`config.mk`:
```
export PLATFORM = ihp-sg13g2
export DESIGN_NAME = mips_muldiv
export DESIGN_NICKNAME = d
export VERILOG_FILES = /design/src/rtl/mips_pkg.sv /design/src/rtl/mips_divstep.sv /design/src/rtl/mips_muldiv.sv
export SDC_FILE = /design/constraint.sdc
export NUM_CORES = 1
export LEC_CHECK = 0
export BUFFER_PORTS_ARGS = -buffer_cell sg13g2_buf_4
export CAP_MARGIN = 20
export CORE_ASPECT_RATIO = 1.4
export CORE_MARGIN = 17
export CORE_UTILIZATION = 55
export DETAILED_ROUTE_END_ITERATION = 8
export GPL_TIMING_DRIVEN = 0
export PLACE_DENSITY = 0.73
export SLEW_MARGIN = 20
export SYNTH_ARGS = -nofsm -noshare
export SYNTH_HDL_FRONTEND = slang
export SYNTH_HIERARCHICAL = 1
export SYNTH_SLANG_ARGS = --single-unit
```
`constraint.sdc`:
```
create_clock -name clk -period 4.7 [get_ports clk]
set_input_delay 0.705 -clock clk [delete_from_list [all_inputs] [get_ports clk]]
set_output_delay 0.705 -clock clk [all_outputs]
set_load 0.005 [all_outputs]
```
`src/rtl/mips_pkg.sv`:
```
// Shared definitions for the MIPS multiply/divide unit.
//   op_e    : operation codes carried on the 'op' port of mips_muldiv
//   state_e : sequencer states (IDLE -> RUN -> FIX -> IDLE)
//   op_is_signed / op_is_div : classification helpers for an op code
package mips_pkg;

    typedef enum logic [2:0] {
        OP_MULT  = 3'd0,
        OP_MULTU = 3'd1,
        OP_DIV   = 3'd2,
        OP_DIVU  = 3'd3,
        OP_MTHI  = 3'd4,
        OP_MTLO  = 3'd5
    } op_e;

    typedef enum logic [1:0] {
        ST_IDLE = 2'd0,
        ST_RUN  = 2'd1,
        ST_FIX  = 2'd2
    } state_e;

    function automatic logic op_is_signed(input logic [2:0] op);
        return (op == OP_MULT) || (op == OP_DIV);
    endfunction

    function automatic logic op_is_div(input logic [2:0] op);
        return (op == OP_DIV) || (op == OP_DIVU);
    endfunction

endpackage

```
`src/rtl/mips_divstep.sv`:
```
// One iteration of unsigned restoring division (purely combinational).
//   rem_in  : partial remainder entering the step
//   quo_in  : dividend bits still to be consumed (MSB first); quotient
//             bits are shifted in at the LSB end as they are produced
//   divisor : unsigned divisor
//   rem_out : partial remainder after the step
//   quo_out : quo_in shifted left by one with the new quotient bit appended
module mips_divstep #(
    parameter int WORD_SIZE = 32
) (
    input  logic [WORD_SIZE-1:0] rem_in,
    input  logic [WORD_SIZE-1:0] quo_in,
    input  logic [WORD_SIZE-1:0] divisor,
    output logic [WORD_SIZE-1:0] rem_out,
    output logic [WORD_SIZE-1:0] quo_out
);

    logic [WORD_SIZE:0]   shifted;
    logic                 fits;
    logic [WORD_SIZE-1:0] diff;

    // Bring the next dividend bit into the remainder. The shifted value is
    // one bit wider; when the divisor fits, the difference is always below
    // the divisor, so only the low WORD_SIZE bits of the subtraction matter.
    assign shifted = {rem_in, quo_in[WORD_SIZE-1]};
    assign fits    = shifted >= {1'b0, divisor};
    assign diff    = shifted[WORD_SIZE-1:0] - divisor;

    assign rem_out = fits ? diff : shifted[WORD_SIZE-1:0];
    assign quo_out = {quo_in[WORD_SIZE-2:0], fits};

endmodule

```
`src/rtl/mips_muldiv.sv`:
```
// Iterative MIPS HI/LO multiply/divide unit.
// Multiplies by shift-add and divides by restoring subtraction, one bit per
// cycle, on operand magnitudes; signs are reapplied in a final FIX cycle.
//   clk, rst      : clock, asynchronous active-high reset
//   start, op     : request and operation (see mips_pkg::op_e)
//   a, b          : operands (a is also the MTHI/MTLO source)
//   flush         : abort an in-flight operation, HI/LO untouched
//   busy          : operation in flight (WORD_SIZE+1 cycles per mul/div)
//   done, dbz     : result-written pulse, divide-by-zero flag (held)
//   hi, lo        : HI/LO architectural registers
module mips_muldiv
    import mips_pkg::*;
#(
    parameter int WORD_SIZE = 32
) (
    input  logic                 clk,
    input  logic                 rst,
    input  logic                 start,
    input  logic [2:0]           op,
    input  logic [WORD_SIZE-1:0] a,
    input  logic [WORD_SIZE-1:0] b,
    input  logic                 flush,
    output logic                 busy,
    output logic                 done,
    output logic                 dbz,
    output logic [WORD_SIZE-1:0] hi,
    output logic [WORD_SIZE-1:0] lo
);

    localparam int CNT_W = $clog2(WORD_SIZE);
    localparam logic [CNT_W-1:0] LAST_STEP = CNT_W'(WORD_SIZE - 1);

    state_e               state_q, state_d;
    logic [CNT_W-1:0]     cnt_q, cnt_d;
    logic [WORD_SIZE-1:0] acc_hi_q, acc_hi_d;
    logic [WORD_SIZE-1:0] acc_lo_q, acc_lo_d;
    logic [WORD_SIZE-1:0] opnd_q, opnd_d;
    logic                 is_div_q, is_div_d;
    logic                 a_neg_q, a_neg_d;
    logic                 b_neg_q, b_neg_d;
    logic [WORD_SIZE-1:0] hi_q, hi_d;
    logic [WORD_SIZE-1:0] lo_q, lo_d;
    logic                 done_q, done_d;
    logic                 dbz_q, dbz_d;

    logic                 start_signed, start_div;
    logic                 a_neg_in, b_neg_in;
    logic [WORD_SIZE-1:0] a_mag, b_mag;
    logic [WORD_SIZE-1:0] mul_addend;
    logic [WORD_SIZE:0]   mul_sum;
    logic [WORD_SIZE-1:0] div_rem, div_quo;
    logic [2*WORD_SIZE-1:0] prod, prod_fix;
    logic [WORD_SIZE-1:0] quo_fix, rem_fix;
    logic                 div_zero;

    // Operand magnitudes. The most-negative value maps onto itself, which
    // read as unsigned is exactly its magnitude.
    assign start_signed = op_is_signed(op);
    assign start_div    = op_is_div(op);
    assign a_neg_in     = start_signed & a[WORD_SIZE-1];
    assign b_neg_in     = start_signed & b[WORD_SIZE-1];
    assign a_mag        = a_neg_in ? -a : a;
    assign b_mag        = b_neg_in ? -b : b;

    // Multiply keeps the multiplier in acc_lo; each step adds the
    // multiplicand into acc_hi when the multiplier LSB is set and shifts
    // the whole {carry, acc_hi, acc_lo} pair right.
    assign mul_addend = acc_lo_q[0] ? opnd_q : '0;
    assign mul_sum    = {1'b0, acc_hi_q} + {1'b0, mul_addend};

    // Divide keeps the remainder in acc_hi and dividend/quotient in acc_lo.
    mips_divstep #(.WORD_SIZE(WORD_SIZE)) u_divstep (
        .rem_in  (acc_hi_q),
        .quo_in  (acc_lo_q),
        .divisor (opnd_q),
        .rem_out (div_rem),
        .quo_out (div_quo)
    );

    // A zero divisor makes every step "fit", so the remainder ends up as
    // |a|; restoring the dividend sign then yields hi = a with no special
    // case, and only lo needs forcing to all ones.
    assign prod     = {acc_hi_q, acc_lo_q};
    assign prod_fix = (a_neg_q ^ b_neg_q) ? -prod : prod;
    assign quo_fix  = (a_neg_q ^ b_neg_q) ? -acc_lo_q : acc_lo_q;
    assign rem_fix  = a_neg_q ? -acc_hi_q : acc_hi_q;
    assign div_zero = (opnd_q == '0);

    always_comb begin
        state_d  = state_q;
        cnt_d    = cnt_q;
        acc_hi_d = acc_hi_q;
        acc_lo_d = acc_lo_q;
        opnd_d   = opnd_q;
        is_div_d = is_div_q;
        a_neg_d  = a_neg_q;
        b_neg_d  = b_neg_q;
        hi_d     = hi_q;
        lo_d     = lo_q;
        done_d   = 1'b0;
        dbz_d    = dbz_q;

        case (state_q)
            ST_IDLE: begin
                // Flush wins over a simultaneous start.
                if (start && !flush) begin
                    case (op)
                        OP_MTHI: hi_d = a;
                        OP_MTLO: lo_d = a;
                        OP_MULT, OP_MULTU, OP_DIV, OP_DIVU: begin
                            is_div_d = start_div;
                            a_neg_d  = a_neg_in;
                            b_neg_d  = b_neg_in;
                            acc_hi_d = '0;
                            acc_lo_d = start_div ? a_mag : b_mag;
                            opnd_d   = start_div ? b_mag : a_mag;
                            cnt_d    = '0;
                            state_d  = ST_RUN;
                        end
                        default: ;
                    endcase
                end
            end
            ST_RUN: begin
                if (flush) begin
                    state_d = ST_IDLE;
                end else begin
                    if (is_div_q) begin
                        acc_hi_d = div_rem;
                        acc_lo_d = div_quo;
                    end else begin
                        acc_hi_d = mul_sum[WORD_SIZE:1];
                        acc_lo_d = {mul_sum[0], acc_lo_q[WORD_SIZE-1:1]};
                    end
                    cnt_d = cnt_q + CNT_W'(1);
                    if (cnt_q == LAST_STEP) begin
                        state_d = ST_FIX;
                    end
                end
            end
            ST_FIX: begin
                if (flush) begin
                    state_d = ST_IDLE;
                end else begin
                    if (is_div_q) begin
                        lo_d  = div_zero ? '1 : quo_fix;
                        hi_d  = rem_fix;
                        dbz_d = div_zero;
                    end else begin
                        hi_d  = prod_fix[2*WORD_SIZE-1:WORD_SIZE];
                        lo_d  = prod_fix[WORD_SIZE-1:0];
                        dbz_d = 1'b0;
                    end
                    done_d  = 1'b1;
                    state_d = ST_IDLE;
                end
            end
            default: state_d = ST_IDLE;
        endcase
    end

    always_ff @(posedge clk or posedge rst) begin
        if (rst) begin
            state_q  <= ST_IDLE;
            cnt_q    <= '0;
            acc_hi_q <= '0;
            acc_lo_q <= '0;
            opnd_q   <= '0;
            is_div_q <= 1'b0;
            a_neg_q  <= 1'b0;
            b_neg_q  <= 1'b0;
            hi_q     <= '0;
            lo_q     <= '0;
            done_q   <= 1'b0;
            dbz_q    <= 1'b0;
        end else begin
            state_q  <= state_d;
            cnt_q    <= cnt_d;
            acc_hi_q <= acc_hi_d;
            acc_lo_q <= acc_lo_d;
            opnd_q   <= opnd_d;
            is_div_q <= is_div_d;
            a_neg_q  <= a_neg_d;
            b_neg_q  <= b_neg_d;
            hi_q     <= hi_d;
            lo_q     <= lo_d;
            done_q   <= done_d;
            dbz_q    <= dbz_d;
        end
    end

    assign busy = (state_q != ST_IDLE);
    assign done = done_q;
    assign dbz  = dbz_q;
    assign hi   = hi_q;
    assign lo   = lo_q;

endmodule

```
==> results of run 1 <==
[worst max-delay path, cell delays in order (launching register included)]
cell and delay (ps):
dfrbpq_1 230, buf_2 130, buf_1 170, buf_2 140
buf_1 190, buf_2 160, buf_1 190, buf_2 160
buf_1 210, buf_1 160, buf_1 200, buf_1 160
buf_1 240, buf_1 210, buf_1 300, nand2_1 120
xor2_1 170, o21ai_1 150, nand2_1 80, a22oi_1 90
[path summary, 6_finish.rpt]
kind                              from            to  slack, ps
min reg2reg                      lo[4]         lo[4]        300
max in group asynchronous          rst         lo[3]       2780
min in group asynchronous          rst         hi[7]       1000
max                        acc_lo_q[0]  acc_lo_q[31]       1100
min                              lo[4]         lo[4]        300
max reg2reg                acc_lo_q[0]  acc_lo_q[31]       1100
[placed cells by master (no fill, tap or decap), types with 8 or more instances in the layout]
cell      netlist  routed
a221oi_1       56      56
a21o_1         38      38
a21oi_1       231     231
xor2_1         78      78
nor2b_1        61      61
nor4_2         13      13
nand2b_1       61      61
buf_2          27      27
a22oi_1        41      41
nor3_1         70      70
or4_1           8       8
dfrbpq_1      172     172
nand3_1       103     103
nor4_1         37      37
inv_1          89     101
mux2_1         42      42
buf_16          4      53
o21ai_1       261     261
buf_1         277     462
buf_4          19     133
nand4_1        29      29
and2_1         55      55
or2_1          28      28
buf_8           8       8
or3_1          11      11
xnor2_1       179     179
nand3b_1       16      16
and3_1          9       9
nand2_1       250     250
nor2_1        253     253
[final cells by class]
class	instances	area, sq um	area share, %
sequential	172	8426	22.94
clock buffer	49	2223	6.050
timing repair buffer	299	2997	8.159
inverter	91	499.0	1.358
buffer	335	2901	7.897
clock inverter	12	65.32	0.1778
multi-input combinational	1950	19630	53.42
[power by group]
part           internal, mW  switching, mW
Combinational          1.61           2.16
Clock                  1.52          0.611
Sequential             2.45          0.206
[cell families (layout without fill, tap and decap cells)]
kind of cell              after synthesis  count (layout)
muxes                                  42              42
AOI/OAI and AO/OA                     630             630
DFF                                   172             172
xor gates and xnor gates              257             257
and+or+nand+nor                      1021            1021
buffers and inverters                 426             786
[sequential cells by signal, summed over array words and instances, names as in the netlist, 2 cells and up]
name and flops:
state_q 2, hi 32, lo 32, acc_hi_q 32, opnd_q 32, cnt_q 5
acc_lo_q 32
[cell usage after synthesis (37+ instances only)]
| cell | instances |
|---|---|
| a21oi_1 | 231 |
| mux2_1 | 42 |
| nor3_1 | 70 |
| and2_1 | 55 |
| a21o_1 | 38 |
| xor2_1 | 78 |
| nor4_1 | 37 |
| a22oi_1 | 41 |
| nand3_1 | 103 |
| buf_1 | 277 |
| nor2_1 | 253 |
| inv_1 | 89 |
| xnor2_1 | 179 |
| a221oi_1 | 56 |
| dfrbpq_1 | 172 |
| o21ai_1 | 261 |
| nor2b_1 | 61 |
| nand2b_1 | 61 |
| nand2_1 | 250 |
[through the flow]
stage,util [%],instances,hold slack [ps]
after floorplan,-,2548,270.2
after global placement,58.71,2662,276.8
after detailed placement,61.09,2847,285.5
after CTS,65.15,2908,292.4
after global routing,65.15,2908,303.1
final,65.15,2908,296.7
[routing by layer]
layer / vias to the layer above / routed length [microns]
Metal1: 9408 / -
Metal2: 9529 / 43190
Metal3: 1643 / 36770
Metal4: 96 / 20480
Metal5: - / 567
==> flow_summary_export.csv, run 1 <==
group,metric,value,unit
global_routing,grt_usage,17.43,%
clocking,cts_setup_buffers,0,
drt,dr.pass1.iters,5,
global_routing,grt_use_metal3,22.80,%
synth,synth_area,31450,sq um
clocking,ctsRootBufferMaster,"buf_16",
placed_design,numPortBuffers,114,
sta,worst_pin_slew,580.6,ps
final_layout,area_growth,16.80,%
placed_design,place.gp.congestion,0.6393,
global_routing,grt_pass1_wl,146000,microns
sta,rsz0062_at_grt,"false",
global_routing,metal2_usage,41.19,%
die,tap_cells,0,
power_and_ir_drop,power_density,233.0,nW/um^2
setup_path,crit_path_max_fanout,8,
synth,ys_top_cells_by_area,"dfrbpq_1 27%, xnor2_1 8.3%, o21ai_1 7.5%",
setup_path,ff2ff_path_depth,19,
synth,synth_compound_area_share,19.86,%
setup_path,required,4860,ps
clocking,htree_num_levels,5,
die,die_area,74830,sq um
run_status,status,"finished with violations",
final_layout,n_fill_cell,3025,
synth,yosys.cell_types.count,40,
synth,synth_ff_type,"dfrbpq_1",
synth,ys_warn_count,4,
die,die_w,236.1,microns
run,cap_violations,0,
sta,slew_headroom,76.84,%
final_layout,n_antenna_cell,0,
synth,synthCells,2548,
global_routing,busiest_layer,"Metal2",
drt,drt_wl_total,101000,microns
final_layout,drive_above_1_share,8.666,%
die,ios,138,
power_and_ir_drop,vdd_drop_max,9.139,mV
run_status,violations,"fanout limit",
global_routing,grt_start_max_net_pins,17,
setup_path,critPathKind,"register to register",
clocking,cts_sinks,172,
power_and_ir_drop,power.leakage,1446,nW
sta,fmax,278.0,MHz
drt,drt_iter0_drc,2182,
die,num_rows,74,
final_layout,final_nets,2969,
sta,finalSetupViolCount,0,
synth,ys_seq_elements,172,
setup_path,startpoint_type,"register",
placed_design,dpl_worst_slack,1032,ps
drt,via_count,20676,
synth,synth_top_area_share,26.79,%
synth,avgSynthCellArea,12.34,sq um
synth,synth_comb_area_leader,"simple AND/OR/NAND/NOR gates",
synth,yosys.area_share.simple,28.25,%
drt,ant_nets,0,
sta,hold_violations,0,
synth,synth_top_cell_by_area,"dfrbpq_1",
final_layout,stdcell_area,36740,sq um
synth,synthXorXnorAreaFrac,11.86,%
setup_path,end_kind,"register",
drt,via_per_inst,7.110,
power_and_ir_drop,finalPower,8.558,mW
sta,fin_ws,1103,ps
clocking,cts_buffer_depth,3,
synth,ys_seq_area_share,26.79,%
die,die_h,317.0,microns
clocking,cts_inserted_buffers,49,
sta,fin_skew,9.238,ps
drt,wl_per_cell,34.73,microns
synth,syn_nets,2619,
setup_path,cp.arrival,3760,ps
clocking,postCtsHoldBufs,0,
hold_path,whs_path_depth,2,
placed_design,hpwl,84530,microns
sta,period_minus_slack,3597,ps
clocking,clock_latency,300,ps
die,core_area,56390,sq um
clocking,path_clk_slew,20,ps
clocking,tritoncts,"done",
drt,drc,0,
sta,slew_viol_final,0,
hold_path,min_path_type,"register to register",
global_routing,grt_pass1_vias,19187,
global_routing,grt_overflow,0,
synth,synth.mux.area_fraction,2.423,%
sta,tns,0,ps
placed_design,placed_area,34450,sq um
clocking,cts_resized,0,
sta,period_share,76.53,%
global_routing,antenna_found_initial,0,
global_routing,use_metal4,7.955,%
sta,drv_fanout,1,
die,start_util,55.78,%
Power figures use the tool's default switching activity.
==> inputs of run 2 (changes only) <==
--- a/config.mk
+++ b/config.mk
@@ -5,6 +5,7 @@
 export SDC_FILE = /design/constraint.sdc
 export NUM_CORES = 1
 export LEC_CHECK = 0
+export ABC_AREA = 1
 export BUFFER_PORTS_ARGS = -buffer_cell sg13g2_buf_4
 export CAP_MARGIN = 20
 export CORE_ASPECT_RATIO = 1.4
@@ -12,7 +13,7 @@
 export CORE_UTILIZATION = 55
 export DETAILED_ROUTE_END_ITERATION = 8
 export GPL_TIMING_DRIVEN = 0
-export PLACE_DENSITY = 0.73
+export PLACE_DENSITY = 0.77
 export SLEW_MARGIN = 20
 export SYNTH_ARGS = -nofsm -noshare
 export SYNTH_HDL_FRONTEND = slang
==> constraint.sdc (replaced) <==
create_clock -name clk -period 3.3 [get_ports clk]
set_input_delay 0.495 -clock clk [delete_from_list [all_inputs] [get_ports clk]]
set_output_delay 0.495 -clock clk [all_outputs]
set_load 0.005 [all_outputs]
==> run 2 against run 1 <==
Global-route usage rose by 1.0 points. Largest power group unchanged. Flip-flop and latch count did not move. The run ends with fanout limit, setup timing unresolved. First-iteration DRC count rose by 4.5%. Setup slack got worse by 1400 ps. Final area fell by 8.0%. Total power rose by 44%. Final cell count fell by 0.55%. Largest cell class unchanged. Combinational power rose by 63%. Fmax fell by 0.24%. Clock skew rose by 1.5 ps. Core utilization rose by 3.6 points.
==> flow_summary_export.csv, run 2 <==
group,metric,value,unit
sta,fmax,277.4,MHz
setup_path,critPathKind,"register to register",
setup_path,critPathSlowestCell,"nand4_1",
clocking,ctsRootBufferMaster,"buf_8",
setup_path,required,3550,ps
global_routing,grt_usage,18.47,%
synth,synth_area,27570,sq um
clocking,clock_latency,390,ps
die,die_area,66730,sq um
drt,ant_nets,0,
power_and_ir_drop,finalPower,12.34,mW
sta,hold_violations,0,
synth,ys_warn_count,4,
final_layout,mostFrequentLayoutCells,"483 x buf_1, 314 x inv_1, 304 x nand2_1",
power_and_ir_drop,internal_power,7.686,mW
global_routing,antenna_found_initial,0,
sta,drv_fanout,1,
run_status,violations,"fanout limit, setup timing",
synth,ys_seq_area_share,30.56,%
power_and_ir_drop,power.leakage,1177,nW
final_layout,n_fill_cell,2526,
synth,ys_seq_elements,172,
clocking,path_clk_slew,30,ps
clocking,tritoncts,"done",
global_routing,grt_start_max_net_pins,17,
sta,worst_pin_slew,395.5,ps
die,ios,138,
synth,syn_nets,2467,
synth,synth_top_area_share,30.56,%
clocking,cts_sinks,172,
drt,via_count,20004,
run_status,status,"finished with violations",
power_and_ir_drop,combPwrFrac,49.8,%
final_layout,n_antenna_cell,0,
global_routing,grt_pass1_vias,18298,
clocking,cts_buffer_depth,3,
drt,drt_iter0_drc,2281,
placed_design,place.gp.congestion,0.5317,
power_and_ir_drop,power_density,364.8,nW/um^2
final_layout,area_growth,22.64,%
die,core_area,49200,sq um
drt,drt_wl_total,94340,microns
die,start_util,56.04,%
sta,fin_skew,10.72,ps
sta,fin_ws,-305.6,ps
sta,period_share,109.3,%
sta,period_minus_slack,3606,ps
synth,yosys.cell_types.count,34,
synth,synth_common_cells,"323 x nand2_1, 308 x inv_1, 283 x a21oi_1",
synth,synth_ff_type,"dfrbpq_1",
placed_design,numPortBuffers,112,
global_routing,grt_pass1_wl,137900,microns
sta,tns,-7198,ps
sta,rsz0062_at_grt,"true",
placed_design,hpwl,72920,microns
final_layout,multi_input_area,15820,sq um
final_layout,fin_util,68.73,%
die,die_h,298.9,microns
clocking,htree_num_levels,5,
setup_path,cp.arrival,3860,ps
die,die_w,223.2,microns
power_and_ir_drop,p_clk_share,18.0,%
setup_path,crit_path_max_fanout,4,
synth,ys_top_cells_by_area,"dfrbpq_1 31%, a21oi_1 9.3%, nand2_1 8.5%",
final_layout,final_common_cell,"buf_1",
hold_path,min_path_type,"register to register",
synth,synth_top_cell_by_area,"dfrbpq_1",
synth,synth_most_common_cell,"nand2_1",
drt,wl_per_cell,32.62,microns
final_layout,stdcell_area,33820,sq um
sta,finalSetupViolCount,32,
synth,avgSynthCellArea,11.51,sq um
sta,slew_viol_final,0,
final_layout,drive_above_1_share,12.52,%
die,num_rows,69,
synth,synthCells,2396,
clocking,cts_inserted_buffers,49,
setup_path,end_kind,"register",
setup_path,slowest_delay,310,ps
final_layout,seq_area,8450,sq um
run,cap_violations,0,
final_layout,final_nets,2953,
drt,dr.pass1.iters,5,
sta,hold_slack,304.2,ps
setup_path,startpoint_type,"register",
setup_path,cp_common_cell,"nand4_1",
placed_design,placed_area,30210,sq um
power_and_ir_drop,switching_share,37.69,%
drt,drc,0,
power_and_ir_drop,p_sw,4.650,mW
drt,via_per_inst,6.917,
die,tap_cells,0,
sta,slew_headroom,84.23,%
power_and_ir_drop,seqPwrFrac,32.2,%
power_and_ir_drop,vdd_drop_max,7.065,mV
global_routing,grt_overflow,0,
run 2: changes by cell type after synthesis, sizes merged, moves of 40 or more:
| cell | change |
|---|---|
| nand2 | +123 |
| a221oi | -54 |
| buf | -124 |
| xnor2 | -102 |
| a21oi | +55 |
| a22oi | +65 |
| nand3 | +47 |
| and2 | -47 |
| nor4 | -40 |
| nor2 | -54 |
| xor2 | -52 |
| inv | +221 |
| mux2 | -42 |
run 2: final timing paths:
check / startpoint / to / slack, ps / cells after the start
max: acc_lo_q[1] / hi[27] / -310 / 28
min: hi[6] / hi[6] / 300 / 2
max reg2reg: acc_lo_q[1] / hi[27] / -310 / 28
min reg2reg: hi[6] / hi[6] / 300 / 2
max in group asynchronous: rst / hi[18] / 1850 / 6
min in group asynchronous: rst / hi[23] / 590 / 3
run 2: metal layers:
metal	global-route usage [%]	routed length, microns
Metal2	45.27	39460
Metal4	9.760	21250
Metal3	22.79	33100
Metal5	0	537
run 2: worst max-delay path, delay by kind of cell, from the launching register on:
family	cells	cell delay (ps)
buf+inv	8	880
simple gates	18	2210
flops	1	190
compound gates	2	180
run 2: power by group through the flow:
stage / Clock (mW) / Combinational [mW] / Sequential (mW)
2_1_floorplan: 0 / 3.74 / 3.83
3_3_place_gp: 0 / 4.89 / 3.97
3_5_place_dp: 0 / 5.22 / 3.96
4_1_cts: 2.18 / 5.45 / 3.95
5_1_grt: 2.29 / 6.61 / 4.02
6_report: 2.22 / 6.14 / 3.98
run 2: logic make-up after synthesis:
group           after synthesis  synth area share [%]
compound gates              649                 22.24
xor+xnor                    103                 5.423
buf+inv                     523                 12.91
flops                       172                 30.56
simple gates                949                 28.87
run 2: repair_timing:
action,CTS,global route
endpoints found under the setup margin,66,85
setup buffers,212,52
gates resized for setup,43,91
hold buffers,0,0
pin swaps,25,62
run 2: stage by stage:
step	worst slack, ps	std cells
floorplan	348.6	2396
global placement	-444.4	2508
detailed placement	-708.1	2647
CTS	-355.1	2919
global route	-447.1	2892
finish	-305.6	2892
run 2: cell type report:
class                      instances  share of cell area [%]
multi-input combinational       1701                   46.79
inverter                         312                   5.119
timing repair buffer             436                   13.00
clock inverter                    12                  0.1932
sequential                       172                   24.99
buffer                           210                   5.457
clock buffer                      49                   4.448
